--- src/rtl/baud_gen_frac.sv ---
// baud_gen_frac: programmable fractional baud-rate generator.
// Emits an oversample tick, a mid-bit tick and a bit-end tick. Divisor changes
// are staged in a pending register and committed only on a bit boundary.
module baud_gen_frac #(
  parameter int CLK_FREQ   = 100000000,
  parameter int DEF_BAUD   = 115200,
  parameter int OVERSAMPLE = 16,
  parameter int DIV_W      = 16,
  parameter int FRAC_W     = 4
) (
  input  logic              i_clk,
  input  logic              i_rst_n,
  input  logic              i_en,
  input  logic [DIV_W-1:0]  i_div_int,
  input  logic [FRAC_W-1:0] i_div_frac,
  input  logic              i_div_load,
  input  logic              i_resync,
  output logic              o_os_tick,
  output logic              o_mid_tick,
  output logic              o_bit_tick,
  output logic              o_load_pend
);

  localparam int OS_W = (OVERSAMPLE > 1) ? $clog2(OVERSAMPLE) : 1;

  // Reset divisor in units of 1/2^FRAC_W clock, floored.
  localparam longint unsigned DEF_D =
    (longint'(CLK_FREQ) << FRAC_W) / (longint'(DEF_BAUD) * longint'(OVERSAMPLE));
  localparam logic [DIV_W-1:0]  DEF_INT  = DIV_W'(DEF_D >> FRAC_W);
  localparam logic [FRAC_W-1:0] DEF_FRAC = FRAC_W'(DEF_D);

  localparam logic [OS_W-1:0] MID_IDX  = OS_W'(OVERSAMPLE / 2 - 1);
  localparam logic [OS_W-1:0] LAST_IDX = OS_W'(OVERSAMPLE - 1);

  // Active and pending divisor
  logic [DIV_W-1:0]  act_int_r;
  logic [FRAC_W-1:0] act_frac_r;
  logic [DIV_W-1:0]  pend_int_r;
  logic [FRAC_W-1:0] pend_frac_r;
  logic              pend_r;

  // Phase state
  logic [DIV_W-1:0]  cnt_r;
  logic [FRAC_W-1:0] acc_r;
  logic              carry_r;
  logic [OS_W-1:0]   os_idx_r;

  // Registered ticks
  logic              os_tick_r;
  logic              mid_tick_r;
  logic              bit_tick_r;

  // Combinational helpers
  logic [DIV_W:0]    int_eff_s;
  logic [DIV_W:0]    last_cnt_s;
  logic [FRAC_W:0]   acc_sum_s;
  logic              os_end_s;
  logic              mid_end_s;
  logic              bit_end_s;
  logic              apply_s;

  // Period end detection, accumulator sum and pending-divisor commit decision
  always_comb begin
    int_eff_s  = {1'b0, act_int_r};
    last_cnt_s = '0;
    acc_sum_s  = '0;
    os_end_s   = 1'b0;
    mid_end_s  = 1'b0;
    bit_end_s  = 1'b0;
    apply_s    = 1'b0;

    // Periods shorter than 2 clocks would make the tick pulses merge.
    if (act_int_r < DIV_W'(2)) begin
      int_eff_s = (DIV_W + 1)'(2);
    end else begin
      int_eff_s = {1'b0, act_int_r};
    end

    // A carry from the previous os tick stretches this period by one clock.
    last_cnt_s = int_eff_s + {{DIV_W{1'b0}}, carry_r} - {{DIV_W{1'b0}}, 1'b1};
    acc_sum_s  = {1'b0, acc_r} + {1'b0, act_frac_r};

    // Resync wins over a coincident period end, so no tick is issued then.
    os_end_s  = i_en && !i_resync && ({1'b0, cnt_r} == last_cnt_s);
    mid_end_s = os_end_s && (os_idx_r == MID_IDX);
    bit_end_s = os_end_s && (os_idx_r == LAST_IDX);

    // While disabled there is no phase to protect, so commit straight away.
    apply_s = pend_r && (!i_en || bit_end_s);
  end

  // Divisor staging: capture loads, commit them on a bit boundary or while idle
  always_ff @(posedge i_clk or negedge i_rst_n) begin
    if (!i_rst_n) begin
      act_int_r   <= DEF_INT;
      act_frac_r  <= DEF_FRAC;
      pend_int_r  <= '0;
      pend_frac_r <= '0;
      pend_r      <= 1'b0;
    end else begin
      if (apply_s) begin
        act_int_r  <= pend_int_r;
        act_frac_r <= pend_frac_r;
      end else begin
        act_int_r  <= act_int_r;
        act_frac_r <= act_frac_r;
      end
      // A load in the commit cycle becomes the next pending value.
      if (i_div_load) begin
        pend_int_r  <= i_div_int;
        pend_frac_r <= i_div_frac;
        pend_r      <= 1'b1;
      end else if (apply_s) begin
        pend_r      <= 1'b0;
      end else begin
        pend_r      <= pend_r;
      end
    end
  end

  // Phase counters, fractional accumulator and registered tick generation
  always_ff @(posedge i_clk or negedge i_rst_n) begin
    if (!i_rst_n) begin
      cnt_r      <= '0;
      acc_r      <= '0;
      carry_r    <= 1'b0;
      os_idx_r   <= '0;
      os_tick_r  <= 1'b0;
      mid_tick_r <= 1'b0;
      bit_tick_r <= 1'b0;
    end else if (!i_en || i_resync) begin
      cnt_r      <= '0;
      acc_r      <= '0;
      carry_r    <= 1'b0;
      os_idx_r   <= '0;
      os_tick_r  <= 1'b0;
      mid_tick_r <= 1'b0;
      bit_tick_r <= 1'b0;
    end else if (os_end_s) begin
      cnt_r      <= '0;
      os_tick_r  <= 1'b1;
      mid_tick_r <= mid_end_s;
      bit_tick_r <= bit_end_s;
      if (bit_end_s) begin
        os_idx_r <= '0;
      end else begin
        os_idx_r <= os_idx_r + OS_W'(1);
      end
      // A newly committed divisor starts with a clean fractional phase.
      if (apply_s) begin
        acc_r   <= '0;
        carry_r <= 1'b0;
      end else begin
        acc_r   <= acc_sum_s[FRAC_W-1:0];
        carry_r <= acc_sum_s[FRAC_W];
      end
    end else begin
      cnt_r      <= cnt_r + DIV_W'(1);
      os_tick_r  <= 1'b0;
      mid_tick_r <= 1'b0;
      bit_tick_r <= 1'b0;
    end
  end

  assign o_os_tick   = os_tick_r;
  assign o_mid_tick  = mid_tick_r;
  assign o_bit_tick  = bit_tick_r;
  assign o_load_pend = pend_r;

endmodule
--- config.mk ---
export PLATFORM = asap7
export DESIGN_NAME = baud_gen_frac
export DESIGN_NICKNAME = d
export VERILOG_FILES = /design/src/rtl/baud_gen_frac.sv
export SDC_FILE = /design/constraint.sdc
export NUM_CORES = 1
export LEC_CHECK = 0
export ABC_AREA = 1
export CORE_MARGIN = 2.5
export CORE_UTILIZATION = 58
export CORNER = TC
export CTS_CLUSTER_SIZE = 8
export DETAILED_ROUTE_END_ITERATION = 7
export DONT_BUFFER_PORTS = 1
export GPL_ROUTABILITY_DRIVEN = 0
export GPL_TIMING_DRIVEN = 0
export PLACE_DENSITY = 0.86
export SLEW_MARGIN = 20
export SYNTH_ARGS = -nofsm -noshare
export SYNTH_HDL_FRONTEND = slang
export SYNTH_SLANG_ARGS = --single-unit
--- constraint.sdc ---
# times in ps, capacitances in fF
create_clock -name i_clk -period 460 [get_ports i_clk]
set_input_delay 92 -clock i_clk [delete_from_list [all_inputs] [get_ports i_clk]]
set_output_delay 92 -clock i_clk [all_outputs]
set_load 2 [all_outputs]
==> summary.md, run 1 <==
| Metric | Value |
|---|---|
| Status | `complete, but fails checks` |
| Violated checks | `negative setup slack` |
| Top Ports | `29` |
| DR WL M4 | `128 um` |
| Residual overflow from global routing | `0` |
| Min Tclk post-route | `464 ps` |
| Detailed-routed wire length on M3 | `636 um` |
| M3 Usage GRT | `12.1%` |
| Worst Path Class, Setup | `reg2reg` |
| # H-tree levels | `3` |
| Worst supply voltage drop on vdd | `2.36 mV` |
| Slowest cell on crit path | `DFFASRHQNx1_ASAP7_75t_R` |
| Setup repair after global routing missed its margin | `true` |
| Final #Nets | `645` |
| Register-to-Register Path Depth | `18` |
| Initial Utilization | `61.1%` |
| Number of global-route vias before repair | `3970` |
| Routed wirelength normalized by instance count | `1.71 um` |
| Wire length of the first global-routing pass | `1900 um` |
| Fin. Hold Viols | `0` |
| Required time of the critical path | `505 ps` |
| Most common cell after layout, fill and taps aside | `INVx1_ASAP7_75t_R` |
| CP most frequent cell | `NOR2x1_ASAP7_75t_R` |
| Pre-CTS setup slack | `-71.4 ps` |
| Aggregate routed wire length | `1190 um` |
| Crit Reg-Reg Startpoint | `act_int_r[3]` |
| Setup TNS | `-16.2 ps` |
| Pin slew with the least headroom to its limit | `142 ps` |
| Highest fanout seen on the critical path | `6` |
| Number of DRC violations after detailed routing | `0` |
| Total number of vias | `4295` |
| GR Layer Usage M4 | `2.71%` |
| Power density over the cells | `5540 mW/mm^2` |
| Pin count of the biggest net entering global routing | `70` |
| Post-synthesis sequential area ratio | `39.2%` |
| Endpoint of the worst register-to-register path | `act_int_r[15]` |
| DRC marker count from the first detailed-route iteration | `93` |
| All-Layer GR Usage | `5.86%` |
| Buffer depth of the longest clock path | `2` |
| Power, Total | `0.443 mW` |
| Final Slew Violations | `0` |
| First-pass detailed-route iteration total | `4` |
| Floorplan Core Area | `109 um^2` |
| Skew-Pair Late Insertion Delay | `64 ps` |
| TritonCTS clock tree | `built` |
| Count of clock tree sinks | `69` |
| Series of cell instances along the critical path | `NAND2x1 -> NOR2x1 -> NAND2x1 -> NOR2x1 -> OAI21x1 -> BUFx6f -> NOR3x2 -> NOR2x1 -> NOR2x1 -> XOR2x2 -> NOR2x2 -> NAND3x2 -> NOR3x2 -> AOI21x1 -> BUFx6f -> BUFx6f -> OAI21x1 -> NAND2x2` |
| Most frequent cells in the layout | `INVx1_ASAP7_75t_R, DFFASRHQNx1_ASAP7_75t_R, TIEHIx1_ASAP7_75t_R` |
| DRT M2 WL | `398 um` |
| Count of yosys warnings during synthesis | `1` |
| Final worst slack | `-3.55 ps` |
| Hold_ws | `4.24 ps` |
| Half-perimeter wire length after detailed placement | `851 um` |
| Root Buffer Master | `BUFx4_ASAP7_75t_R` |
| Share of the clock period used by the worst path after layout | `101%` |
| Register-to-register setup slack | `-4 ps` |
| Row count | `38` |
| Lkg Pwr | `54.4 nW` |
| Area growth from synthesis to final layout | `19.9%` |
| Avg Cell Area, Syn | `0.138 um^2` |
| Rel. slew slack | `55.5%` |
| Detailed-route vias per instance | `6.15` |
| Startpoint type of the worst setup path | `register` |
| Critical Path Max Stage Delay | `73 ps` |
| Maximum frequency from static timing analysis | `2.16 GHz` |
| Global-route track usage on M2 | `11.9%` |
| Endpoint arrival time on the critical path | `509 ps` |
| Horizontal die dimension | `15.7 um` |
| Count of final setup violators | `11` |
| Crit path capture type | `register` |
| Max-Cap Viols | `0` |
| Antenna diodes | `0` |
| Setup clock skew after layout | `4.10 ps` |
| Die height | `15.7 um` |
| DRT antenna net count | `0` |
| Flops & latches, synth | `69` |
| Cell area after synthesis | `66.7 um^2` |
| Post-synthesis cell count | `483` |
| Count of different cell masters after synthesis | `29` |
| Worst min-delay path class | `in2async` |
| Die Footprint | `247 um^2` |
| Total clock buffers created by CTS | `9` |
| Post-Route Utilization | `73.3%` |
| Number of I/O port buffers | `0` |
| Clock-pin slew of the registers on the worst-case setup and hold paths | `22 ps` |
| Grt peak-use layer | `M3` |
| Layout cell share with drive strength beyond 1 | `25.9%` |
## through the flow
step,std cells,area (um^2)
6_report,698,80.0
5_1_grt,698,80.0
4_1_cts,678,77.9
3_5_place_dp,627,72.2
3_3_place_gp,627,72.2
2_1_floorplan,551,70.0
## Yosys cell counts (all sizes together)
| library cell | count | area share, % |
|---|---|---|
| INV | 86 | 5.7 |
| DFFASRHQN | 69 | 39 |
| NAND2 | 65 | 9.7 |
| NOR2 | 55 | 7.5 |
| OAI21 | 37 | 6.5 |
| NAND3 | 33 | 8.1 |
| AO21 | 28 | 3.7 |
| AND3 | 18 | 2.4 |
| XOR2 | 18 | 4.3 |
| AND2 | 16 | 2.2 |
| BUF | 15 | 2.0 |
| AOI21 | 13 | 2.3 |
| NOR3 | 9 | 2.6 |
| XNOR2 | 6 | 1.4 |
| OR2 | 4 | 0.52 |
| FA | 3 | 0.92 |
| OR3 | 3 | 0.39 |
| AO22 | 2 | 0.39 |
| OA21 | 2 | 0.31 |
| TIEHI | 1 | 0.066 |
## registers in the layout (all words and copies together), names as in the netlist, 4 cells and up
register	flops
acc_r	4
os_idx_r	4
cnt_r	16
act_int_r	16
pend_int_r	16
pend_frac_r	4
act_frac_r	4
## routing by layer
| layer | share of wire [%] | up-vias |
|---|---|---|
| M1 | - | 1687 |
| M2 | 33 | 2391 |
| M3 | 53 | 192 |
| M4 | 11 | 25 |
| M5 | 2.3 | 0 |
| M6 | 0 | 0 |
| M7 | 0 | - |
## cells by family after synthesis
family,synth area share [%]
AOI/OAI and AO/OA,13.1
xor gates and xnor gates,5.77
adders and majority gates,0.918
buffers and inverters,7.67
DFF,39.2
other,0.0655
and+or+nand+nor,33.3
## report_power, final
group | leakage, nW | internal, mW | total [mW] | switching [mW]
clock | 2.20 | 0.0650 | 0.128 | 0.0634
sequential | 11.0 | 0.137 | 0.148 | 0.0114
combinational | 41.2 | 0.0726 | 0.167 | 0.0938
total | 54.4 | 0.275 | 0.443 | 0.169
## what timing repair did
| action | in CTS | in global routing |
|---|---|---|
| cloned | 2 | 2 |
| pin swaps | 11 | 18 |
| endpoints found under the hold margin | 0 | 3 |
| endpoints found under the setup margin | 46 | 36 |
| resized for setup | 14 | 11 |
| setup buffers | 33 | 16 |
| hold buffers | 0 | 2 |
## worst max path at each step
stage / startpoint / endpoint / slack (ps) / cells past startpoint
after floorplan: act_int_r[7] / act_int_r[15] / -28 / 16
after global placement: act_int_r[8] / acc_r[0] / -65 / 15
after detailed placement: act_int_r[3] / act_int_r[3] / -71 / 16
after CTS: act_int_r[6] / act_int_r[15] / -0.02 / 17
after global routing: act_int_r[3] / act_int_r[1] / -22 / 18
final: act_int_r[3] / act_int_r[15] / -4 / 18
## worst max-delay path, delay by kind of cell, from the launching register on
| kind | cells | cell delay [ps] |
|---|---|---|
| AO/OA/AOI/OAI | 3 | 52 |
| flip-flops | 1 | 73 |
| XOR/XNOR | 1 | 41 |
| AND/OR/NAND/NOR | 11 | 203 |
| buffers and inverters | 3 | 70 |
## final cells by class
class	instances	area, um^2
fill	514	29.1
buffer	15	1.81
clock inverter	2	0.175
clock buffer	14	1.62
inverter	86	3.85
multi-input combinational	312	35.8
tie	69	3.02
sequential	69	26.2
tap	76	2.22
timing repair buffer	55	5.37
Power figures use the tool's default switching activity.
==> run 2, diff against run 1 <==
--- a/config.mk
+++ b/config.mk
@@ -6,12 +6,12 @@
 export NUM_CORES = 1
 export LEC_CHECK = 0
 export ABC_AREA = 1
+export BUFFER_PORTS_ARGS = -buffer_cell BUFx2_ASAP7_75t_R
 export CORE_MARGIN = 2.5
-export CORE_UTILIZATION = 58
+export CORE_UTILIZATION = 56
 export CORNER = TC
 export CTS_CLUSTER_SIZE = 8
 export DETAILED_ROUTE_END_ITERATION = 7
-export DONT_BUFFER_PORTS = 1
 export GPL_ROUTABILITY_DRIVEN = 0
 export GPL_TIMING_DRIVEN = 0
 export PLACE_DENSITY = 0.86
==> run 2 against run 1 <==
  * The flow still finishes with violations (negative setup slack)
  * Non-clock buffer count up 29
  * First-iteration DRC count decreased by 32%
  * Sequential cell count is the same
  * Critical path depth stayed put
  * Clock power is essentially flat
  * Critical path type unchanged
==> summary.md, run 2 (synthesis results as in run 1) <==
| Metric | Value |
|---|---|
| Half-perimeter wire length after detailed placement | `853 um` |
| TritonCTS clock tree | `built` |
| Residual overflow from global routing | `0` |
| Antenna diodes | `0` |
| Hold EP | `pend_int_r[12]` |
| Multi-input gate area in the final layout | `36.0 um^2` |
| Max-Cap Viols | `0` |
| Number of DRC violations after detailed routing | `0` |
| Rel. slew slack | `28.4%` |
| Biggest registers after layout | `act_int_r x16, cnt_r x16, pend_int_r x16` |
| Pre-CTS setup slack | `-65.8 ps` |
| # H-tree levels | `3` |
| Seq. cell area | `26.2 um^2` |
| Worst Path Class, Setup | `reg2reg` |
| Hold_ws | `45.4 ps` |
| Series of cell instances along the critical path | `NAND2x2 -> NOR2x2 -> NAND2x2 -> NOR2x1 -> OAI21x1 -> BUFx6f -> NOR3x2 -> NOR2x1 -> NOR2x1 -> XOR2x2 -> NOR2x2 -> NAND3x2 -> NOR3x2 -> AOI21x1 -> BUFx6f -> BUFx6f -> OAI21x1 -> NAND2x2` |
| Lkg Pwr | `56.4 nW` |
| Switching part of the total power | `38.6%` |
| Number of global-route vias before repair | `4253` |
| Switching power total | `0.175 mW` |
| Pin slew with the least headroom to its limit | `229 ps` |
| Crit path capture type | `register` |
| Aggregate routed wire length | `1240 um` |
| Logic gate share of total power | `38.9%` |
| Routed wirelength normalized by instance count | `1.71 um` |
| First-pass detailed-route iteration total | `4` |
| DR WL M4 | `144 um` |
| All-Layer GR Usage | `6.07%` |
| DRT antenna net count | `0` |
| DRC marker count from the first detailed-route iteration | `63` |
| Final #Nets | `674` |
| Hold depth | `2` |
| Worst supply voltage drop on vdd | `2.24 mV` |
| Startpoint type of the worst setup path | `register` |
| Endpoint of the worst register-to-register path | `act_int_r[3]` |
| Setup clock skew after layout | `3.95 ps` |
| Share of the clock period used by the worst path after layout | `101%` |
| Total placed cells including tap cells | `657` |
| Clock-pin slew of the registers on the worst-case setup and hold paths | `23 ps` |
| Critical Path Max Stage Delay | `74 ps` |
| # fillers | `495` |
| Final Slew Violations | `0` |
| Hold_buf cts | `0` |
| Top Ports | `29` |
| Row count | `39` |
| Highest fanout seen on the critical path | `6` |
| Endpoint arrival time on the critical path | `509 ps` |
| Violated checks | `negative setup slack` |
| Detailed-route vias per instance | `6.10` |
| Maximum frequency from static timing analysis | `2.16 GHz` |
| Seq pwr share | `32.8%` |
| Required time of the critical path | `505 ps` |
| Crit Reg-Reg Startpoint | `act_int_r[6]` |
| Register-to-register setup slack | `-4 ps` |
| Power share of the clock group | `28.3%` |
| Layout cell share with drive strength beyond 1 | `29.1%` |
| Buffer depth of the longest clock path | `2` |
| Area growth from synthesis to final layout | `23.0%` |
| Total clock buffers created by CTS | `9` |
| Register-to-Register Path Depth | `18` |
| Horizontal die dimension | `15.9 um` |
| Post-Route Utilization | `71.8%` |
| Worst min-delay path class | `in2reg` |
| Most frequent cells in the layout | `INVx1_ASAP7_75t_R, DFFASRHQNx1_ASAP7_75t_R, TIEHIx1_ASAP7_75t_R` |
| Setup crit start | `act_int_r[6]` |
| Most common cell after layout, fill and taps aside | `INVx1_ASAP7_75t_R` |
| Startpoint of the tightest hold check path | `i_div_int[12]` |
| Floorplan Core Area | `114 um^2` |
| Power, Total | `0.453 mW` |
| Pin count of the biggest net entering global routing | `70` |
| Count of final setup violators | `15` |
| Skew-Pair Late Insertion Delay | `63 ps` |
| DRT M2 WL | `394 um` |
| Slowest cell on crit path | `DFFASRHQNx1_ASAP7_75t_R` |
| Number of I/O port buffers | `28` |
| Final worst slack | `-3.86 ps` |
| Internal power component | `0.278 mW` |
| Fin. Hold Viols | `0` |
| Min Tclk post-route | `464 ps` |
| Detailed-routed wire length on M3 | `672 um` |
| Total number of vias | `4438` |
| Wire length of the first global-routing pass | `2000 um` |
| Setup repair after global routing missed its margin | `true` |
| Status | `complete, but fails checks` |
| Root Buffer Master | `BUFx4_ASAP7_75t_R` |
| Count of clock tree sinks | `69` |
| Power density over the cells | `5520 mW/mm^2` |
| Initial Utilization | `58.4%` |
| Number of cells in the finished layout apart from fillers | `728` |
| Die Footprint | `253 um^2` |
| Die height | `15.9 um` |
-- run 2: cell types whose count changed in the layout (fill, tap and decap cells not counted) --
cell                 previous run  this run
BUFx2_ASAP7_75t_R              11        35
BUFx3_ASAP7_75t_R              44        52
BUFx6f_ASAP7_75t_R             14        10
INVx1_ASAP7_75t_R              81        83
NAND2x1_ASAP7_75t_R            51        49
NAND2x2_ASAP7_75t_R            14        16
BUFx10_ASAP7_75t_R              1         2
BUFx8_ASAP7_75t_R               2         1
INVx2_ASAP7_75t_R               4         3
INVx3_ASAP7_75t_R               2         1
-- run 2: layout make-up --
cell class,count,share of cell area [%]
timing repair buffer,84,8.90
clock buffer,13,1.92
inverter,86,4.64
tie,69,3.68
buffer,15,2.20
clock inverter,2,0.213
sequential,69,31.9
tap,78,2.77
multi-input combinational,312,43.8
-- run 2: critical path, delay by kind of cell (launching register included) --
kind / cells / cell delay (ps)
AO/OA/AOI/OAI: 3 / 49
buffers and inverters: 3 / 72
XOR/XNOR: 1 / 41
AND/OR/NAND/NOR: 11 / 202
flip-flops: 1 / 74
-- run 2: power by group through the flow --
stage	registers [mW]	clock network (mW)	logic, mW
finish	0.149	0.128	0.176
CTS	0.149	0.129	0.168
global placement	0.156	0	0.137
global route	0.149	0.135	0.185
floorplan	0.154	0	0.124
detailed placement	0.156	0	0.140
-- run 2: timing repair --
action | in CTS | in global routing
setup buffers | 36 | 17
gates resized for setup | 19 | 3
gates cloned | 3 | 0
pin swaps | 15 | 9
endpoints found under the setup margin | 46 | 36
hold endpoints to repair | 0 | 0
-- run 2: how the worst max path moves through the flow --
stage | to | slack, ps | cells after the start
floorplan | act_int_r[15] | -28 | 16
global placement | acc_r[0] | -62 | 15
detailed placement | act_int_r[3] | -66 | 16
CTS | act_frac_r[2] | -0.3 | 16
global route | act_int_r[3] | -18 | 18
finish | act_int_r[3] | -4 | 18
-- run 2: stage by stage --
| stage | setup TNS [ps] | cell area [um^2] |
|---|---|---|
| 6_report | -31.2 | 82.1 |
| 5_1_grt | -399 | 82.1 |
| 4_1_cts | -0.333 | 80.4 |
| 3_5_place_dp | -1932 | 74.3 |
| 3_3_place_gp | -1744 | 74.3 |
| 2_1_floorplan | -648 | 70.0 |
-- run 2: layer usage --
metal  up-vias  part of all wire, %  global-route usage [%]
M1        1744                    -                       -
M2        2435                   32                    12.1
M3         224                   54                    13.2
M4          31                   12                    2.54
M5           2                  2.4                    1.64
M6           2                    0                       0
M7           -                    0                       0
==> run 3, diff against run 2 <==
--- a/config.mk
+++ b/config.mk
@@ -8,14 +8,14 @@
 export ABC_AREA = 1
 export BUFFER_PORTS_ARGS = -buffer_cell BUFx2_ASAP7_75t_R
 export CORE_MARGIN = 2.5
-export CORE_UTILIZATION = 56
+export CORE_UTILIZATION = 57
 export CORNER = TC
+export CTS_BUF_LIST = BUFx8_ASAP7_75t_R
 export CTS_CLUSTER_SIZE = 8
 export DETAILED_ROUTE_END_ITERATION = 7
 export GPL_ROUTABILITY_DRIVEN = 0
 export GPL_TIMING_DRIVEN = 0
-export PLACE_DENSITY = 0.86
-export SLEW_MARGIN = 20
+export PLACE_DENSITY = 0.87
 export SYNTH_ARGS = -nofsm -noshare
 export SYNTH_HDL_FRONTEND = slang
 export SYNTH_SLANG_ARGS = --single-unit
==> run 3 against run 2 <==
  * The run still ends with negative setup slack unresolved
  * Sequential cell count unchanged
  * Cell count shrank 0.96%
  * Clock skew down 0.73 ps
  * Sequential power about the same
  * Critical endpoint is now act_frac_r[1]
  * Largest cell class unchanged
==> summary.md, run 3 (synthesis results as in run 1) <==
| Metric | Value |
|---|---|
| Status | `complete, but fails checks` |
| Violated checks | `negative setup slack` |
| Lkg Pwr | `56.6 nW` |
| Placement Cell Area | `74.3 um^2` |
| Row count | `39` |
| Min Tclk post-route | `463 ps` |
| First-pass detailed-route iteration total | `2` |
| Routed wirelength normalized by instance count | `1.64 um` |
| All-Layer GR Usage | `5.80%` |
| Final worst slack | `-3.18 ps` |
| Die Footprint | `250 um^2` |
| Most common cell after layout, fill and taps aside | `INVx1_ASAP7_75t_R` |
| Initial Utilization | `59.0%` |
| Half-perimeter wire length after detailed placement | `845 um` |
| Clock-pin slew of the registers on the worst-case setup and hold paths | `16 ps` |
| Number of global-route vias before repair | `4111` |
| Register-to-register setup slack | `-3 ps` |
| Final #Nets | `666` |
| TritonCTS clock tree | `built` |
| Fin. Hold Viols | `0` |
| Share of the clock period used by the worst path after layout | `101%` |
| Skew-Pair Late Insertion Delay | `54 ps` |
| Slowest cell on crit path | `DFFASRHQNx1_ASAP7_75t_R` |
| Crit path capture type | `register` |
| Series of cell instances along the critical path | `NAND2x1 -> NOR2x1 -> NAND2x2 -> NOR2x1 -> OAI21x1 -> BUFx3 -> NOR3x2 -> NOR2x1 -> NOR2x1 -> XOR2x2 -> NOR2x2 -> NAND3x2 -> NOR3x2 -> AOI21x1 -> BUFx6f -> BUFx6f -> OAI21x1 -> NAND2x2` |
| Power density over the cells | `5670 mW/mm^2` |
| # fillers | `494` |
| Setup TNS | `-16.0 ps` |
| Residual overflow from global routing | `0` |
| Worst supply voltage drop on vdd | `2.83 mV` |
| Setup clock skew after layout | `3.22 ps` |
| DRT antenna net count | `0` |
| CP Buf/Inv Count | `3` |
| Floorplan Core Area | `113 um^2` |
| Endpoint arrival time on the critical path | `499 ps` |
| Detailed-route vias per instance | `6.04` |
| Final Slew Violations | `0` |
| Root Buffer Master | `BUFx8_ASAP7_75t_R` |
| Worst Path Class, Setup | `reg2reg` |
| Wire length of the first global-routing pass | `1900 um` |
| Final design instance area without fill | `82.4 um^2` |
| Startpoint type of the worst setup path | `register` |
| Number of DRC violations after detailed routing | `0` |
| Count of clock tree sinks | `69` |
| Detailed-routed wire length on M3 | `629 um` |
| Total number of vias | `4357` |
| Number of I/O port buffers | `28` |
| Area growth from synthesis to final layout | `23.5%` |
| Pin slew with the least headroom to its limit | `115 ps` |
| Highest fanout seen on the critical path | `5` |
| Required time of the critical path | `495 ps` |
| Worst min-delay path class | `in2async` |
| DRC marker count from the first detailed-route iteration | `107` |
| Critical Path Max Stage Delay | `71 ps` |
| Top Ports | `29` |
| Most frequent cells in the layout | `INVx1_ASAP7_75t_R, DFFASRHQNx1_ASAP7_75t_R, TIEHIx1_ASAP7_75t_R` |
| Rel. slew slack | `63.9%` |
| Power, Total | `0.467 mW` |
| Delay-heaviest family, CP | `simple AND/OR/NAND/NOR gates` |
| Buffer depth of the longest clock path | `2` |
| Horizontal die dimension | `15.8 um` |
| Setup repair after global routing missed its margin | `true` |
| Post-Route Utilization | `72.8%` |
| Hold_ws | `52.5 ps` |
| Biggest registers after layout | `act_int_r x16, cnt_r x16, pend_int_r x16` |
| Die height | `15.8 um` |
| Maximum frequency from static timing analysis | `2.16 GHz` |
| # H-tree levels | `3` |
| DRT M2 WL | `399 um` |
| Max-Cap Viols | `0` |
| Pin count of the biggest net entering global routing | `70` |
| Antenna diodes | `0` |
| CP most frequent cell | `NOR2x1_ASAP7_75t_R` |
| Aggregate routed wire length | `1180 um` |
| Total clock buffers created by CTS | `9` |
| DR WL M4 | `117 um` |
| Layout cell share with drive strength beyond 1 | `28.1%` |
| Count of final setup violators | `9` |
-- run 3: changes by cell type in the layout (fill, tap and decap cells not counted), sizes merged --
cell	delta
BUF	-12
INV	+5
-- run 3: report_power, final --
| part | internal (mW) | total [mW] | switching (mW) |
|---|---|---|---|
| Clock | 0.0720 | 0.141 | 0.0693 |
| Sequential | 0.138 | 0.150 | 0.0118 |
| Combinational | 0.0763 | 0.176 | 0.0996 |
| Total | 0.286 | 0.467 | 0.181 |
-- run 3: final cells by class --
class                   instances  area, um^2  area share (%)
plain buffers                  15        1.81            2.19
clock buffers                   9        1.57            1.91
clock inverters                 7       0.510           0.619
inverters                      86        3.81            4.62
multi-input cells             312        36.0            43.7
flip-flops and latches         69        26.2            31.7
well taps                      78        2.27            2.76
tie cells                      69        3.02            3.66
repair buffers                 76        7.23            8.78
-- run 3: stage by stage --
stage,std cells,worst slack [ps]
floorplan,551,-28.4
global placement,657,-63.0
detailed placement,657,-70.1
CTS,704,-4.08
global route,721,-19.2
finish,721,-3.18
-- run 3: what timing repair did --
item	CTS	global route
hold buffers	0	0
resized for setup	19	4
pin swaps	18	9
setup endpoints to repair	46	36
endpoints found under the hold margin	0	0
setup buffers	28	15
gates cloned	3	0
-- run 3: path summary, 6_finish.rpt --
path	start	end	depth (start not counted)
worst max-delay path	act_int_r[13]	act_frac_r[1]	18
worst min-delay path	i_rst_n	cnt_r[4]	1
worst max register to register	act_int_r[13]	act_frac_r[1]	18
worst min register to register	os_idx_r[1]	os_idx_r[1]	1
max in group asynchronous	i_rst_n	act_frac_r[2]	3
min in group i_clk	i_div_int[14]	pend_int_r[14]	2
-- run 3: per-layer routing --
| layer | global-route usage [%] | share of wire [%] |
|---|---|---|
| M7 | 0 | 0 |
| M6 | 0 | 0 |
| M5 | 1.94 | 2.7 |
| M4 | 2.27 | 9.9 |
| M3 | 12.5 | 53 |
| M2 | 11.5 | 34 |
